## src/rtl/hub75_capture.sv

```systemverilog
// HUB75 receive path: synchronizes the bus, captures shifted rows into a ping-pong
// line buffer and drains each latched line as top-half then bottom-half pixel writes.
module hub75_capture #(
    parameter int COLS     = 32,
    parameter int COLBITS  = 5,
    parameter int ADDRBITS = 5
) (
    input  logic                clk,
    input  logic                reset,
    input  logic                hub_sclk,
    input  logic                hub_latch,
    input  logic                hub_blank,
    input  logic [ADDRBITS-1:0] hub_addr,
    input  logic [2:0]          hub_rgb0,
    input  logic [2:0]          hub_rgb1,
    output logic                wr_valid,
    input  logic                wr_ready,
    output logic [ADDRBITS:0]   wr_row,
    output logic [COLBITS-1:0]  wr_col,
    output logic [2:0]          wr_rgb,
    output logic                line_done,
    output logic                frame_start,
    output logic                blank_q,
    output logic                overflow
);
    localparam int CW = COLBITS + 1;

    typedef enum logic [1:0] {IDLE, DRAIN_TOP, DRAIN_BOT, DONE} state_t;

    // Write handshake: a write transfers on any clk edge where wr_valid && wr_ready;
    // while wr_valid && !wr_ready, wr_row/wr_col/wr_rgb stay unchanged.

    logic [2:0]          sclk_s, latch_s;
    logic [1:0]          blank_s;
    logic [ADDRBITS-1:0] addr_s1, addr_s2, addr_e;
    logic [5:0]          rgb_s1, rgb_s2, rgb_e;
    logic                sclk_rise, latch_rise;

    state_t              state, state_n;
    logic [CW-1:0]       col, col_after, len;
    logic                cap_bank, drain_bank;
    logic [COLBITS-1:0]  c;
    logic [ADDRBITS-1:0] row;
    logic [5:0]          linebuf [2][COLS];
    logic [5:0]          pixel;
    logic                pix_we, latch_ok, last;

    // Data rides the same synchronizer depth as its strobes so both line up.
    always_ff @(posedge clk or negedge reset) begin
        if (!reset) begin
            sclk_s     <= '0;
            latch_s    <= '0;
            blank_s    <= '0;
            addr_s1    <= '0;
            addr_s2    <= '0;
            rgb_s1     <= '0;
            rgb_s2     <= '0;
            sclk_rise  <= 1'b0;
            latch_rise <= 1'b0;
            addr_e     <= '0;
            rgb_e      <= '0;
        end else begin
            sclk_s     <= {sclk_s[1:0], hub_sclk};
            latch_s    <= {latch_s[1:0], hub_latch};
            blank_s    <= {blank_s[0], hub_blank};
            addr_s1    <= hub_addr;
            addr_s2    <= addr_s1;
            rgb_s1     <= {hub_rgb1, hub_rgb0};
            rgb_s2     <= rgb_s1;
            sclk_rise  <= sclk_s[1] & ~sclk_s[2];
            latch_rise <= latch_s[1] & ~latch_s[2];
            addr_e     <= addr_s2;
            rgb_e      <= rgb_s2;
        end
    end

    assign blank_q   = blank_s[1];
    assign pix_we    = sclk_rise && (col < CW'(COLS));
    assign col_after = pix_we ? col + CW'(1) : col;
    assign latch_ok  = latch_rise && (state == IDLE);

    always_ff @(posedge clk) begin
        if (pix_we) linebuf[cap_bank][col[COLBITS-1:0]] <= rgb_e;
    end

    // A pixel shifted in the latch cycle belongs to the line being latched.
    always_ff @(posedge clk or negedge reset) begin
        if (!reset) begin
            col      <= '0;
            cap_bank <= 1'b0;
            overflow <= 1'b0;
        end else begin
            if (latch_rise) begin
                col <= '0;
                if (latch_ok) cap_bank <= ~cap_bank;
                else          overflow <= 1'b1;
            end else if (pix_we) begin
                col <= col + CW'(1);
            end
            if (sclk_rise && !pix_we) overflow <= 1'b1;
        end
    end

    assign pixel = linebuf[drain_bank][c];
    assign last  = ({1'b0, c} == len - CW'(1));

    always_ff @(posedge clk or negedge reset) begin
        if (!reset) begin
            len         <= '0;
            row         <= '0;
            drain_bank  <= 1'b0;
            c           <= '0;
            frame_start <= 1'b0;
        end else begin
            frame_start <= latch_ok && (addr_e == '0);
            if (latch_ok) begin
                len        <= col_after;
                row        <= addr_e;
                drain_bank <= cap_bank;
                c          <= '0;
            end else if (state == DRAIN_BOT && wr_ready && !last) begin
                c <= c + COLBITS'(1);
            end
        end
    end

    always_ff @(posedge clk or negedge reset) begin
        if (!reset) state <= IDLE;
        else        state <= state_n;
    end

    always_comb begin
        state_n   = state;
        wr_valid  = 1'b0;
        wr_row    = {1'b0, row};
        wr_col    = c;
        wr_rgb    = pixel[2:0];
        line_done = 1'b0;
        case (state)
            IDLE: begin
                if (latch_ok) state_n = (col_after == '0) ? DONE : DRAIN_TOP;
            end
            DRAIN_TOP: begin
                wr_valid = 1'b1;
                if (wr_ready) state_n = DRAIN_BOT;
            end
            DRAIN_BOT: begin
                wr_valid = 1'b1;
                wr_row   = {1'b1, row};
                wr_rgb   = pixel[5:3];
                if (wr_ready) state_n = last ? DONE : DRAIN_TOP;
            end
            DONE: begin
                line_done = 1'b1;
                state_n   = IDLE;
            end
            default: state_n = IDLE;
        endcase
    end
endmodule

```

## config.mk

```make
export PLATFORM = asap7
export DESIGN_NAME = hub75_capture
export DESIGN_NICKNAME = d
export VERILOG_FILES = /design/src/rtl/hub75_capture.sv
export SDC_FILE = /design/constraint.sdc
export NUM_CORES = 1
export LEC_CHECK = 0
export BUFFER_PORTS_ARGS = -buffer_cell BUFx2_ASAP7_75t_R
export CAP_MARGIN = 20
export CORE_MARGIN = 2
export CORE_UTILIZATION = 40
export CORNER = BC
export DETAILED_ROUTE_END_ITERATION = 16
export HOLD_SLACK_MARGIN = 5.0
export SYNTH_ARGS = -nofsm -noshare
export SYNTH_HDL_FRONTEND = slang
export SYNTH_SLANG_ARGS = --single-unit
```

## constraint.sdc

```tcl
# times in ps, capacitances in fF
create_clock -name clk -period 300 [get_ports clk]
set_input_delay 30 -clock clk [delete_from_list [all_inputs] [get_ports clk]]
set_output_delay 30 -clock clk [all_outputs]
set_load 10 [all_outputs]
```

==> results.toml, run 1 <==
[power_and_ir_drop]
p_per_area_nw_per_um2 = 21700
power.leakage_uw = 0.233
power_uw = 7420
ir_drop_mv = 6.24

[layout]
area_growth_pct = 8.91
antenna_cells = 0
drive_above_1_share = 0.347
layout.nets = 2552
fin_area_um2 = 342

[die]
die_w_um = 32.0
dieArea_um2 = 1030
initial_utilization = 0.404
io_pins = 36
die-height_um = 32.0
core_area_um2 = 778
rows = 103

[clock_tree]
clockBufferDepth = 3
cts-root-buf = "BUFx8"
cts_tree = "built"
clk_pin_slew_worst_paths_ps = 15
clock-sinks = 455
clk_latency_ps = 75
cts_made_buffers = 25
cts_max_level = 1

[synthesis]
ys_ff_latch = 455
async_flop_share = 0.156
synth_most_common_cell = "NAND2x1"
syn_avg_cell_area_um2 = 0.131
synth-main-ff-cell = "DFFHQNx1"
yosysSeqAreaShare = 0.442
yosysTopAreaCell = "DFFHQNx1"
synthTopCellsByArea = "DFFHQNx1, NAND2x1, OA21x2"
ys_types = 37
synth_top_area_frac = 0.356
synthSimpleGateAreaFrac = 0.232
syn_inst = 2405
synth_compound_area_frac = 0.234
syn_area_um2 = 314
synthTopCellsByCount = "NAND2x1, DFFHQNx1, OA21x2"
synth_comb_area_leader = "compound AO/OA/AOI/OAI gates"
synthXorXnorAreaFrac = 0.00714
synthAdderAreaFrac = 0
yosysWarningCount = 1

[status]
status = "finished, violations left"
violations = "setup timing"

[timing]
setup_violations = 3
whs_ps = 11.9
setup_slack_ps = -85.9
relSlewSlack = 0.614
timing.final.crit_share = 1.29
rsz0062_at_grt = "true"
slew_violations = 0
worstMarginPinSlew_ps = 124
min_period_ps = 386
finClkSkew_ps = 8.89
tns_ps = -253
fmax_mhz = 2590
hold_viol = 0

[detailed_routing]
final_antenna_net_count = 0
drc = 0
wl_m4_um = 634
viasPerCell = 7.71
drt-m2-wl_um = 3160
dr.pass1.iters = 4
num_vias = 21700
dr_wl_m3_um = 3610
routed_wirelength_um = 7490
drt-initial-drc-count = 468
wl_per_cell_um = 2.66

[worst_setup_path]
crit_chain = "BUFx3 -> INVx4 -> BUFx12f -> BUFx6f -> OA211x2 -> OA21x2 -> OR4x1 -> AND3x1 -> OR3x1 -> AO32x1 -> BUFx6f"
slowest_stage = "DFFASRHQNx1"
crit_path_max_incr_delay_ps = 47
path_class = "register to output port"
path_common_cell = "BUFx6f"
cp-start-kind = "register"
crit_required_ps = 270
worst-endpoint-arrival_ps = 356
cp-end-kind = "output port"
crit_fanout = 12

[job]
drv_cap = 0

[worst_hold_path]
worstHoldPathType = "primary input to register"

[placement]
placed_cell_area_um2 = 324
routabilityCongestion = 0.583
dp_hpwl_um = 5230
dp_slack_ps = -14.9
io_buffers = 35

[global_route]
grt_use_total = 0.0841
grtUsagem3 = 0.170
use_m2 = 0.211
grt_max_degree = 72
grt_pass1_vias = 19000
grt_pass1_wl_um = 11100
grtUsagem4 = 0.0182
grt_overflow_total = 0
grt_busiest_layer = "M2"
sequential cells by signal (all words and copies together), names as in the netlist:
name,cells
frame_start,1
rgb_e,6
addr_e,5
col,6
wr_col,5
latch_rise,1
sclk_rise,1
linebuf,384
addr_s2,5
drain_bank,1
addr_s1,5
state,2
blank_s,2
rgb_s1,6
row,5
sclk_s,3
latch_s,3
len,6
rgb_s2,6
cap_bank,1
overflow,1
where the power goes:
part / internal, µW / switching (µW)
clock: 942 / 838
combinational: 1440 / 1500
sequential: 2550 / 156
total: 4930 / 2500
through the flow:
step | cells | utilization
detailed placement | 2684 | 0.416
floorplan | 2475 | -
CTS | 2802 | 0.438
global route | 2811 | 0.440
global placement | 2684 | 0.416
finish | 2811 | 0.440
placed cells by master, fill, tap and decap left out, drive strengths merged, types with 42 or more instances in the layout:
cell type    n
BUF        268
NOR2        42
INV        260
OA21       273
DFFHQN     384
DFFASRHQN   71
OR3         63
TIEHI       71
NAND2      400
OA211      194
AOI21      170
AND2        91
AND3       124
cells by family (layout without fill, tap and decap cells):
| group | after synthesis | after routing |
|---|---|---|
| simple gates | 816 | 816 |
| other cells | 1 | 71 |
| buf+inv | 453 | 531 |
| flops | 455 | 455 |
| xor+xnor | 14 | 14 |
| compound gates | 666 | 666 |
layout make-up:
class / instances / area, µm²
fillers: 3772 / 436
multi-input cells: 1496 / 149
flip-flops and latches: 455 / 139
repair buffers: 232 / 21.9
inverters: 254 / 11.2
clock buffers: 36 / 9.80
well taps: 258 / 7.52
tie cells: 71 / 3.11
clock inverters: 9 / 1.40
path summary, 6_finish.rpt:
| check | from | end | slack (ps) | cells past startpoint |
|---|---|---|---|---|
| setup / recovery | drain_bank | wr_rgb[0] | -86 | 11 |
| setup reg to reg | wr_col[1] | wr_col[4] | 23 | 8 |
| max in group asynchronous | reset | col[4] | 216 | 7 |
| min in group asynchronous | reset | blank_s[1] | 14 | 6 |
| hold / removal | hub_addr[3] | addr_s1[3] | 12 | 6 |
| hold reg to reg | rgb_s2[4] | rgb_e[4] | 29 | 1 |
repair_timing:
action                                 4_1_cts  5_1_grt
setup endpoints to repair                    3        3
cloned                                       0        2
endpoints found under the hold margin       82       19
pin swaps                                    5       23
setup buffers                                0        3
hold buffers                                73        3
gates resized for setup                     16        9
layer usage:
metal / share of wire / up-vias
M7: 0 / -
M6: 0 / 0
M5: 0.011 / 0
M4: 0.085 / 57
M3: 0.48 / 1011
M2: 0.42 / 12400
M1: - / 8187
critical path: cells and delay by family (launching register included):
family,cells,cell delay (ps)
AO/OA/AOI/OAI,3,79
buffers and inverters,5,78
flip-flops,1,47
AND/OR/NAND/NOR,3,65
(Power assumes the default switching activity.)
==> run 2, diff against run 1 <==
--- a/config.mk
+++ b/config.mk
@@ -5,9 +5,9 @@
 export SDC_FILE = /design/constraint.sdc
 export NUM_CORES = 1
 export LEC_CHECK = 0
+export ABC_AREA = 1
 export BUFFER_PORTS_ARGS = -buffer_cell BUFx2_ASAP7_75t_R
 export CAP_MARGIN = 20
-export CORE_MARGIN = 2
 export CORE_UTILIZATION = 40
 export CORNER = BC
 export DETAILED_ROUTE_END_ITERATION = 16
==> run 2 against run 1 <==
  * The flow still finishes with violations (setup timing)
  * Worst setup slack improved by 33 ps
  * Via count fell by 1.7%
  * Sequential power rose by 3%
  * Highest routed layer unchanged
==> results.toml, run 2 <==
[timing]
slew_violations = 0
fmax_mhz = 2830
finClkSkew_ps = 9.89
hold_viol = 0
relSlewSlack = 0.570
setup_slack_ps = -52.9
min_period_ps = 353
whs_ps = 7.85
rsz0062_at_grt = "true"
setup_violations = 3
timing.final.crit_share = 1.18
worstMarginPinSlew_ps = 138

[layout]
final_common_cell = "NOR2x1"
fillers = 3876
layout.nets = 2640
area_growth_pct = 9.94
seq_area_um2 = 139
largest_reg_flops = 384
antenna_cells = 0
multi_input_area_um2 = 165
fin_cells = 2902
layout_common_cells = "NOR2x1, DFFHQNx1, AO21x1"
drive_above_1_share = 0.210

[worst_setup_path]
cp-end-kind = "output port"
cp-start-kind = "register"
crit_fanout = 16
r2r_start = "col[3]"
path_class = "register to output port"
path_common_cell = "NAND2x1"
crit_required_ps = 270
reg2reg_slack_ps = 53
crit_chain = "BUFx6f -> NOR2x2 -> BUFx12f -> OAI21x1 -> OAI21x1 -> NOR2x1 -> AOI21x1 -> NAND2x1 -> NAND2x1 -> NAND2x1 -> NAND2x1 -> BUFx6f"
ff2ff_path_depth = 7
worst-endpoint-arrival_ps = 323
slowest_stage = "DFFASRHQNx1"
r2r_end = "linebuf[0][61]"
crit_path_max_incr_delay_ps = 43

[synthesis]
ys_ff_latch = 455
syn_inst = 2483
synth_top_area_frac = 0.346
syn_avg_cell_area_um2 = 0.130
async_flop_share = 0.156
yosysWarningCount = 1
syn_area_um2 = 324
yosysSeqAreaShare = 0.429
yosysTopAreaCell = "DFFHQNx1"
synth-main-ff-cell = "DFFHQNx1"
ys_types = 35
synthTopCellsByArea = "DFFHQNx1, NOR2x1, AO21x1"
synth_most_common_cell = "NOR2x1"
synthTopCellsByCount = "NOR2x1, DFFHQNx1, AO21x1"

[worst_hold_path]
worstHoldEndpoint = "state[1]"
hp-start = "wr_ready"
hold_depth = 6
worstHoldPathType = "primary input to register"

[die]
dieArea_um2 = 927
initial_utilization = 0.402
core_area_um2 = 805
rows = 105
io_pins = 36
die-height_um = 30.5
die_w_um = 30.5

[global_route]
grt_overflow_total = 0
grt_pass1_wl_um = 11300
grt_use_total = 0.0974
grt_max_degree = 63
grt_pass1_vias = 19000

[placement]
dpl.cell_count = 2735
dp_hpwl_um = 4960
io_buffers = 35
routabilityCongestion = 0.582

[job]
drv_cap = 0

[power_and_ir_drop]
p_per_area_nw_per_um2 = 23700
ir_drop_mv = 8.62
power.leakage_uw = 0.217

[detailed_routing]
final_antenna_net_count = 0
viasPerCell = 7.34
dr.pass1.iters = 3
drc = 0
num_vias = 21300
drt-initial-drc-count = 333
wl_per_cell_um = 2.63
routed_wirelength_um = 7650

[clock_tree]
clk_latency_ps = 76
cts_tree = "built"
clockBufferDepth = 3
cts_made_buffers = 25
cts_max_level = 1
clk_pin_slew_worst_paths_ps = 14
cts-root-buf = "BUFx8"
clock-sinks = 455

[status]
violations = "setup timing"
status = "finished, violations left"
run 2: changes by cell type after synthesis, moves of 22 or more:
cell,change
AND3x1,-101
NOR2x1,+429
INVx1,-103
OR3x1,-61
OR4x1,-38
AOI21x1,-86
NAND2x1,-159
OA21x2,-183
OR2x2,-22
AOI211x1,+65
AND2x2,+56
OA211x2,-193
AO21x1,+346
OAI21x1,+153
run 2: logic make-up (layout without fill, tap and decap cells):
| family | count (synthesis) | in the layout | synth area share |
|---|---|---|---|
| buffers and inverters | 350 | 436 | 0.0680 |
| AO/OA/AOI/OAI | 758 | 758 | 0.248 |
| flip-flops | 455 | 455 | 0.429 |
| other | 1 | 71 | 0.000135 |
| XOR/XNOR | 12 | 12 | 0.00599 |
| AND/OR/NAND/NOR | 907 | 907 | 0.249 |
run 2: layout make-up:
type,instances,area share
flip-flops and latches,455,0.390
tie cells,71,0.00872
inverters,158,0.0204
clock buffers,33,0.0254
repair buffers,233,0.0681
well taps,263,0.0215
repair inverters,2,0.000573
clock inverters,10,0.00291
multi-input cells,1677,0.462
run 2: worst max-delay path, delay by kind of cell, from the launching register on:
family          cells  cell delay [ps]
buf+inv             3               60
flops               1               43
compound gates      3               38
simple gates        6               83
run 2: worst max-delay path by stage:
stage,from,endpoint,slack [ps]
3_5_place_dp,drain_bank,wr_rgb[2],11
3_3_place_gp,drain_bank,wr_rgb[2],11
5_1_grt,wr_col[1],wr_rgb[2],-59
6_report,wr_col[1],wr_rgb[2],-53
2_1_floorplan,wr_col[0],wr_rgb[2],44
4_1_cts,drain_bank,wr_rgb[0],-43
run 2: layer usage:
metal | track usage | wire [µm] | share of wire | vias up
M5 | 0.0104 | 120 | 0.016 | 0
M7 | 0 | 0 | 0 | -
M4 | 0.0115 | 531 | 0.069 | 97
M3 | 0.205 | 3810 | 0.50 | 963
M1 | - | - | - | 8185
M6 | 0 | 0 | 0 | 0
M2 | 0.244 | 3180 | 0.42 | 12100
run 2: what timing repair did:
item	CTS	global route
endpoints found under the setup margin	3	3
cloned	16	2
setup buffers	11	3
pin swaps	45	26
hold buffers	93	0
gates resized for setup	94	15
hold endpoints to repair	89	0
run 2: per-stage QoR:
stage	setup WS (ps)	cell area, µm²	setup TNS, ps	util	power [µW]
floorplan	43.6	327	0	-	5760
finish	-52.9	356	-152	0.442	8450
global route	-58.9	356	-175	0.442	8670
CTS	-43.2	355	-129	0.441	8430
detailed placement	10.6	330	0	0.410	6370
global placement	10.9	330	0	0.410	6370
run 2: report_power, final:
part | switching [µW] | internal [µW]
clock network | 833 | 872
logic | 2430 | 1540
registers | 176 | 2590
total | 3440 | 5010
==> run 3, diff against run 2 <==
==> constraint.sdc (replaced) <==
# times in ps, capacitances in fF
create_clock -name clk -period 430 [get_ports clk]
set_input_delay 43 -clock clk [delete_from_list [all_inputs] [get_ports clk]]
set_output_delay 43 -clock clk [all_outputs]
set_load 10 [all_outputs]
==> run 3 against run 2 <==
  * The run now ends clean
  * Final cell count down 3.1%
  * Wire length down 4.1%
  * Clock power down 26%
  * Non-clock buffer count down 92
  * Via count down 1.5%
  * Count of clock-buffer cells in the layout up 2
  * Sequential share of layout area up 1.5 points
  * Global-route usage down 0.44 points
==> results.toml, run 3 (synthesized netlist as in run 2, its figures left out) <==
[job]
drv_cap = 0

[timing]
setup_violations = 0
min_period_ps = 428
hold_viol = 0
fmax_mhz = 2340
rsz0062_at_grt = "true"
worstMarginPinSlew_ps = 216
finClkSkew_ps = 10.9
timing.final.crit_share = 0.994
relSlewSlack = 0.325
slew_violations = 0

[die]
die_w_um = 30.5
rows = 105
io_pins = 36
dieArea_um2 = 927
die-height_um = 30.5
core_area_um2 = 805
initial_utilization = 0.402

[clock_tree]
cts_tree = "built"
cts-root-buf = "BUFx8"
clk_pin_slew_worst_paths_ps = 17
clock-sinks = 455
cts_made_buffers = 25
clockBufferDepth = 3
clk_latency_ps = 78
cts_max_level = 1

[placement]
routabilityCongestion = 0.601
io_buffers = 35
dp_hpwl_um = 4740

[global_route]
grt_pass1_vias = 18300
grt_max_degree = 111
grt_overflow_total = 0
grt_pass1_wl_um = 10900
grt_use_total = 0.0930

[power_and_ir_drop]
p_per_area_nw_per_um2 = 16600
power.leakage_uw = 0.204
power_uw = 5690
ir_drop_mv = 7.75

[worst_setup_path]
crit_fanout = 62
cp-end-kind = "output port"
cp-start-kind = "register"
crit_required_ps = 387
worst-endpoint-arrival_ps = 385
path_class = "register to output port"

[layout]
seq_area_um2 = 139
layout_common_cells = "NOR2x1, DFFHQNx1, AO21x1"
fillers = 3878
area_growth_pct = 5.94
largest_reg_flops = 384
final_common_cell = "NOR2x1"
multi_input_area_um2 = 163
layout.nets = 2546
antenna_cells = 0
final_core_util = 0.426
drive_above_1_share = 0.180

[detailed_routing]
drt-initial-drc-count = 343
dr.pass1.iters = 4
final_antenna_net_count = 0
drc = 0
routed_wirelength_um = 7330
wl_per_cell_um = 2.61
viasPerCell = 7.47
num_vias = 21000

[status]
status = "finished, final reports clean"

[worst_hold_path]
worstHoldPathType = "primary input to asynchronous set/reset pin"
## run 3: critical path: stages (launching register included)
cell,delay [ps]
DFFASRHQNx1,50
BUFx3,32
AO21x1,43
AOI21x1,12
OAI21x1,12
NAND2x1,17
NAND2x1,11
NAND2x1,13
NAND2x1,9
NAND2x1,15
BUFx2,29
## run 3: worst paths after layout
check | depth (start not counted) | to | slack, ps | startpoint
worst max-delay path | 10 | wr_rgb[0] | 2 | drain_bank
worst min register to register | 1 | rgb_s2[2] | 26 | rgb_s1[2]
worst min-delay path | 3 | rgb_s2[3] | 10 | reset
max in group asynchronous | 4 | addr_e[4] | 328 | reset
worst max register to register | 6 | len[5] | 138 | latch_rise
min in group clk | 5 | rgb_s1[1] | 11 | hub_rgb0[1]
## run 3: report_power, final
group	leakage [µW]	internal, µW	switching [µW]	total, µW
Sequential	0.0591	1810	142	1950
Combinational	0.134	888	1580	2470
Clock	0.0107	679	595	1270
Total	0.204	3370	2320	5690
## run 3: cell type report
cell class	instances	share of cell area
Multi-Input combinational cell	1677	0.475
Sequential cell	455	0.405
Timing Repair Buffer	141	0.0352
Clock buffer	35	0.0291
Tap cell	263	0.0224
Inverter	158	0.0210
Tie cell	71	0.00905
Clock inverter	11	0.00289
## run 3: per-stage QoR
step / hold slack (ps) / TNS (ps) / worst slack (ps) / cells / instance area [µm²]
global route: 7.35 / -25.0 / -9.06 / 2811 / 343
global placement: 30.9 / 0 / 80.1 / 2696 / 326
detailed placement: 31.2 / 0 / 81.2 / 2696 / 326
CTS: 6.38 / 0 / 3.03 / 2806 / 342
floorplan: 26.1 / 0 / 161 / 2553 / 327
finish: 9.77 / 0 / 2.46 / 2811 / 343
## run 3: what timing repair did
item,CTS,global route
hold endpoints to repair,60,0
cloned,0,3
endpoints found under the setup margin,2,3
hold buffers,62,0
pin swaps,0,2
gates resized for setup,0,9
setup buffers,2,1
## run 3: per-layer routing
layer,share of wire,wire length [µm],vias to the layer above,GRT usage
M6,0,0,0,0
M4,0.064,466,101,0.0141
M3,0.49,3590,924,0.190
M2,0.43,3140,12000,0.235
M7,0,0,-,0
M1,-,-,7999,-
M5,0.018,129,0,0.0112
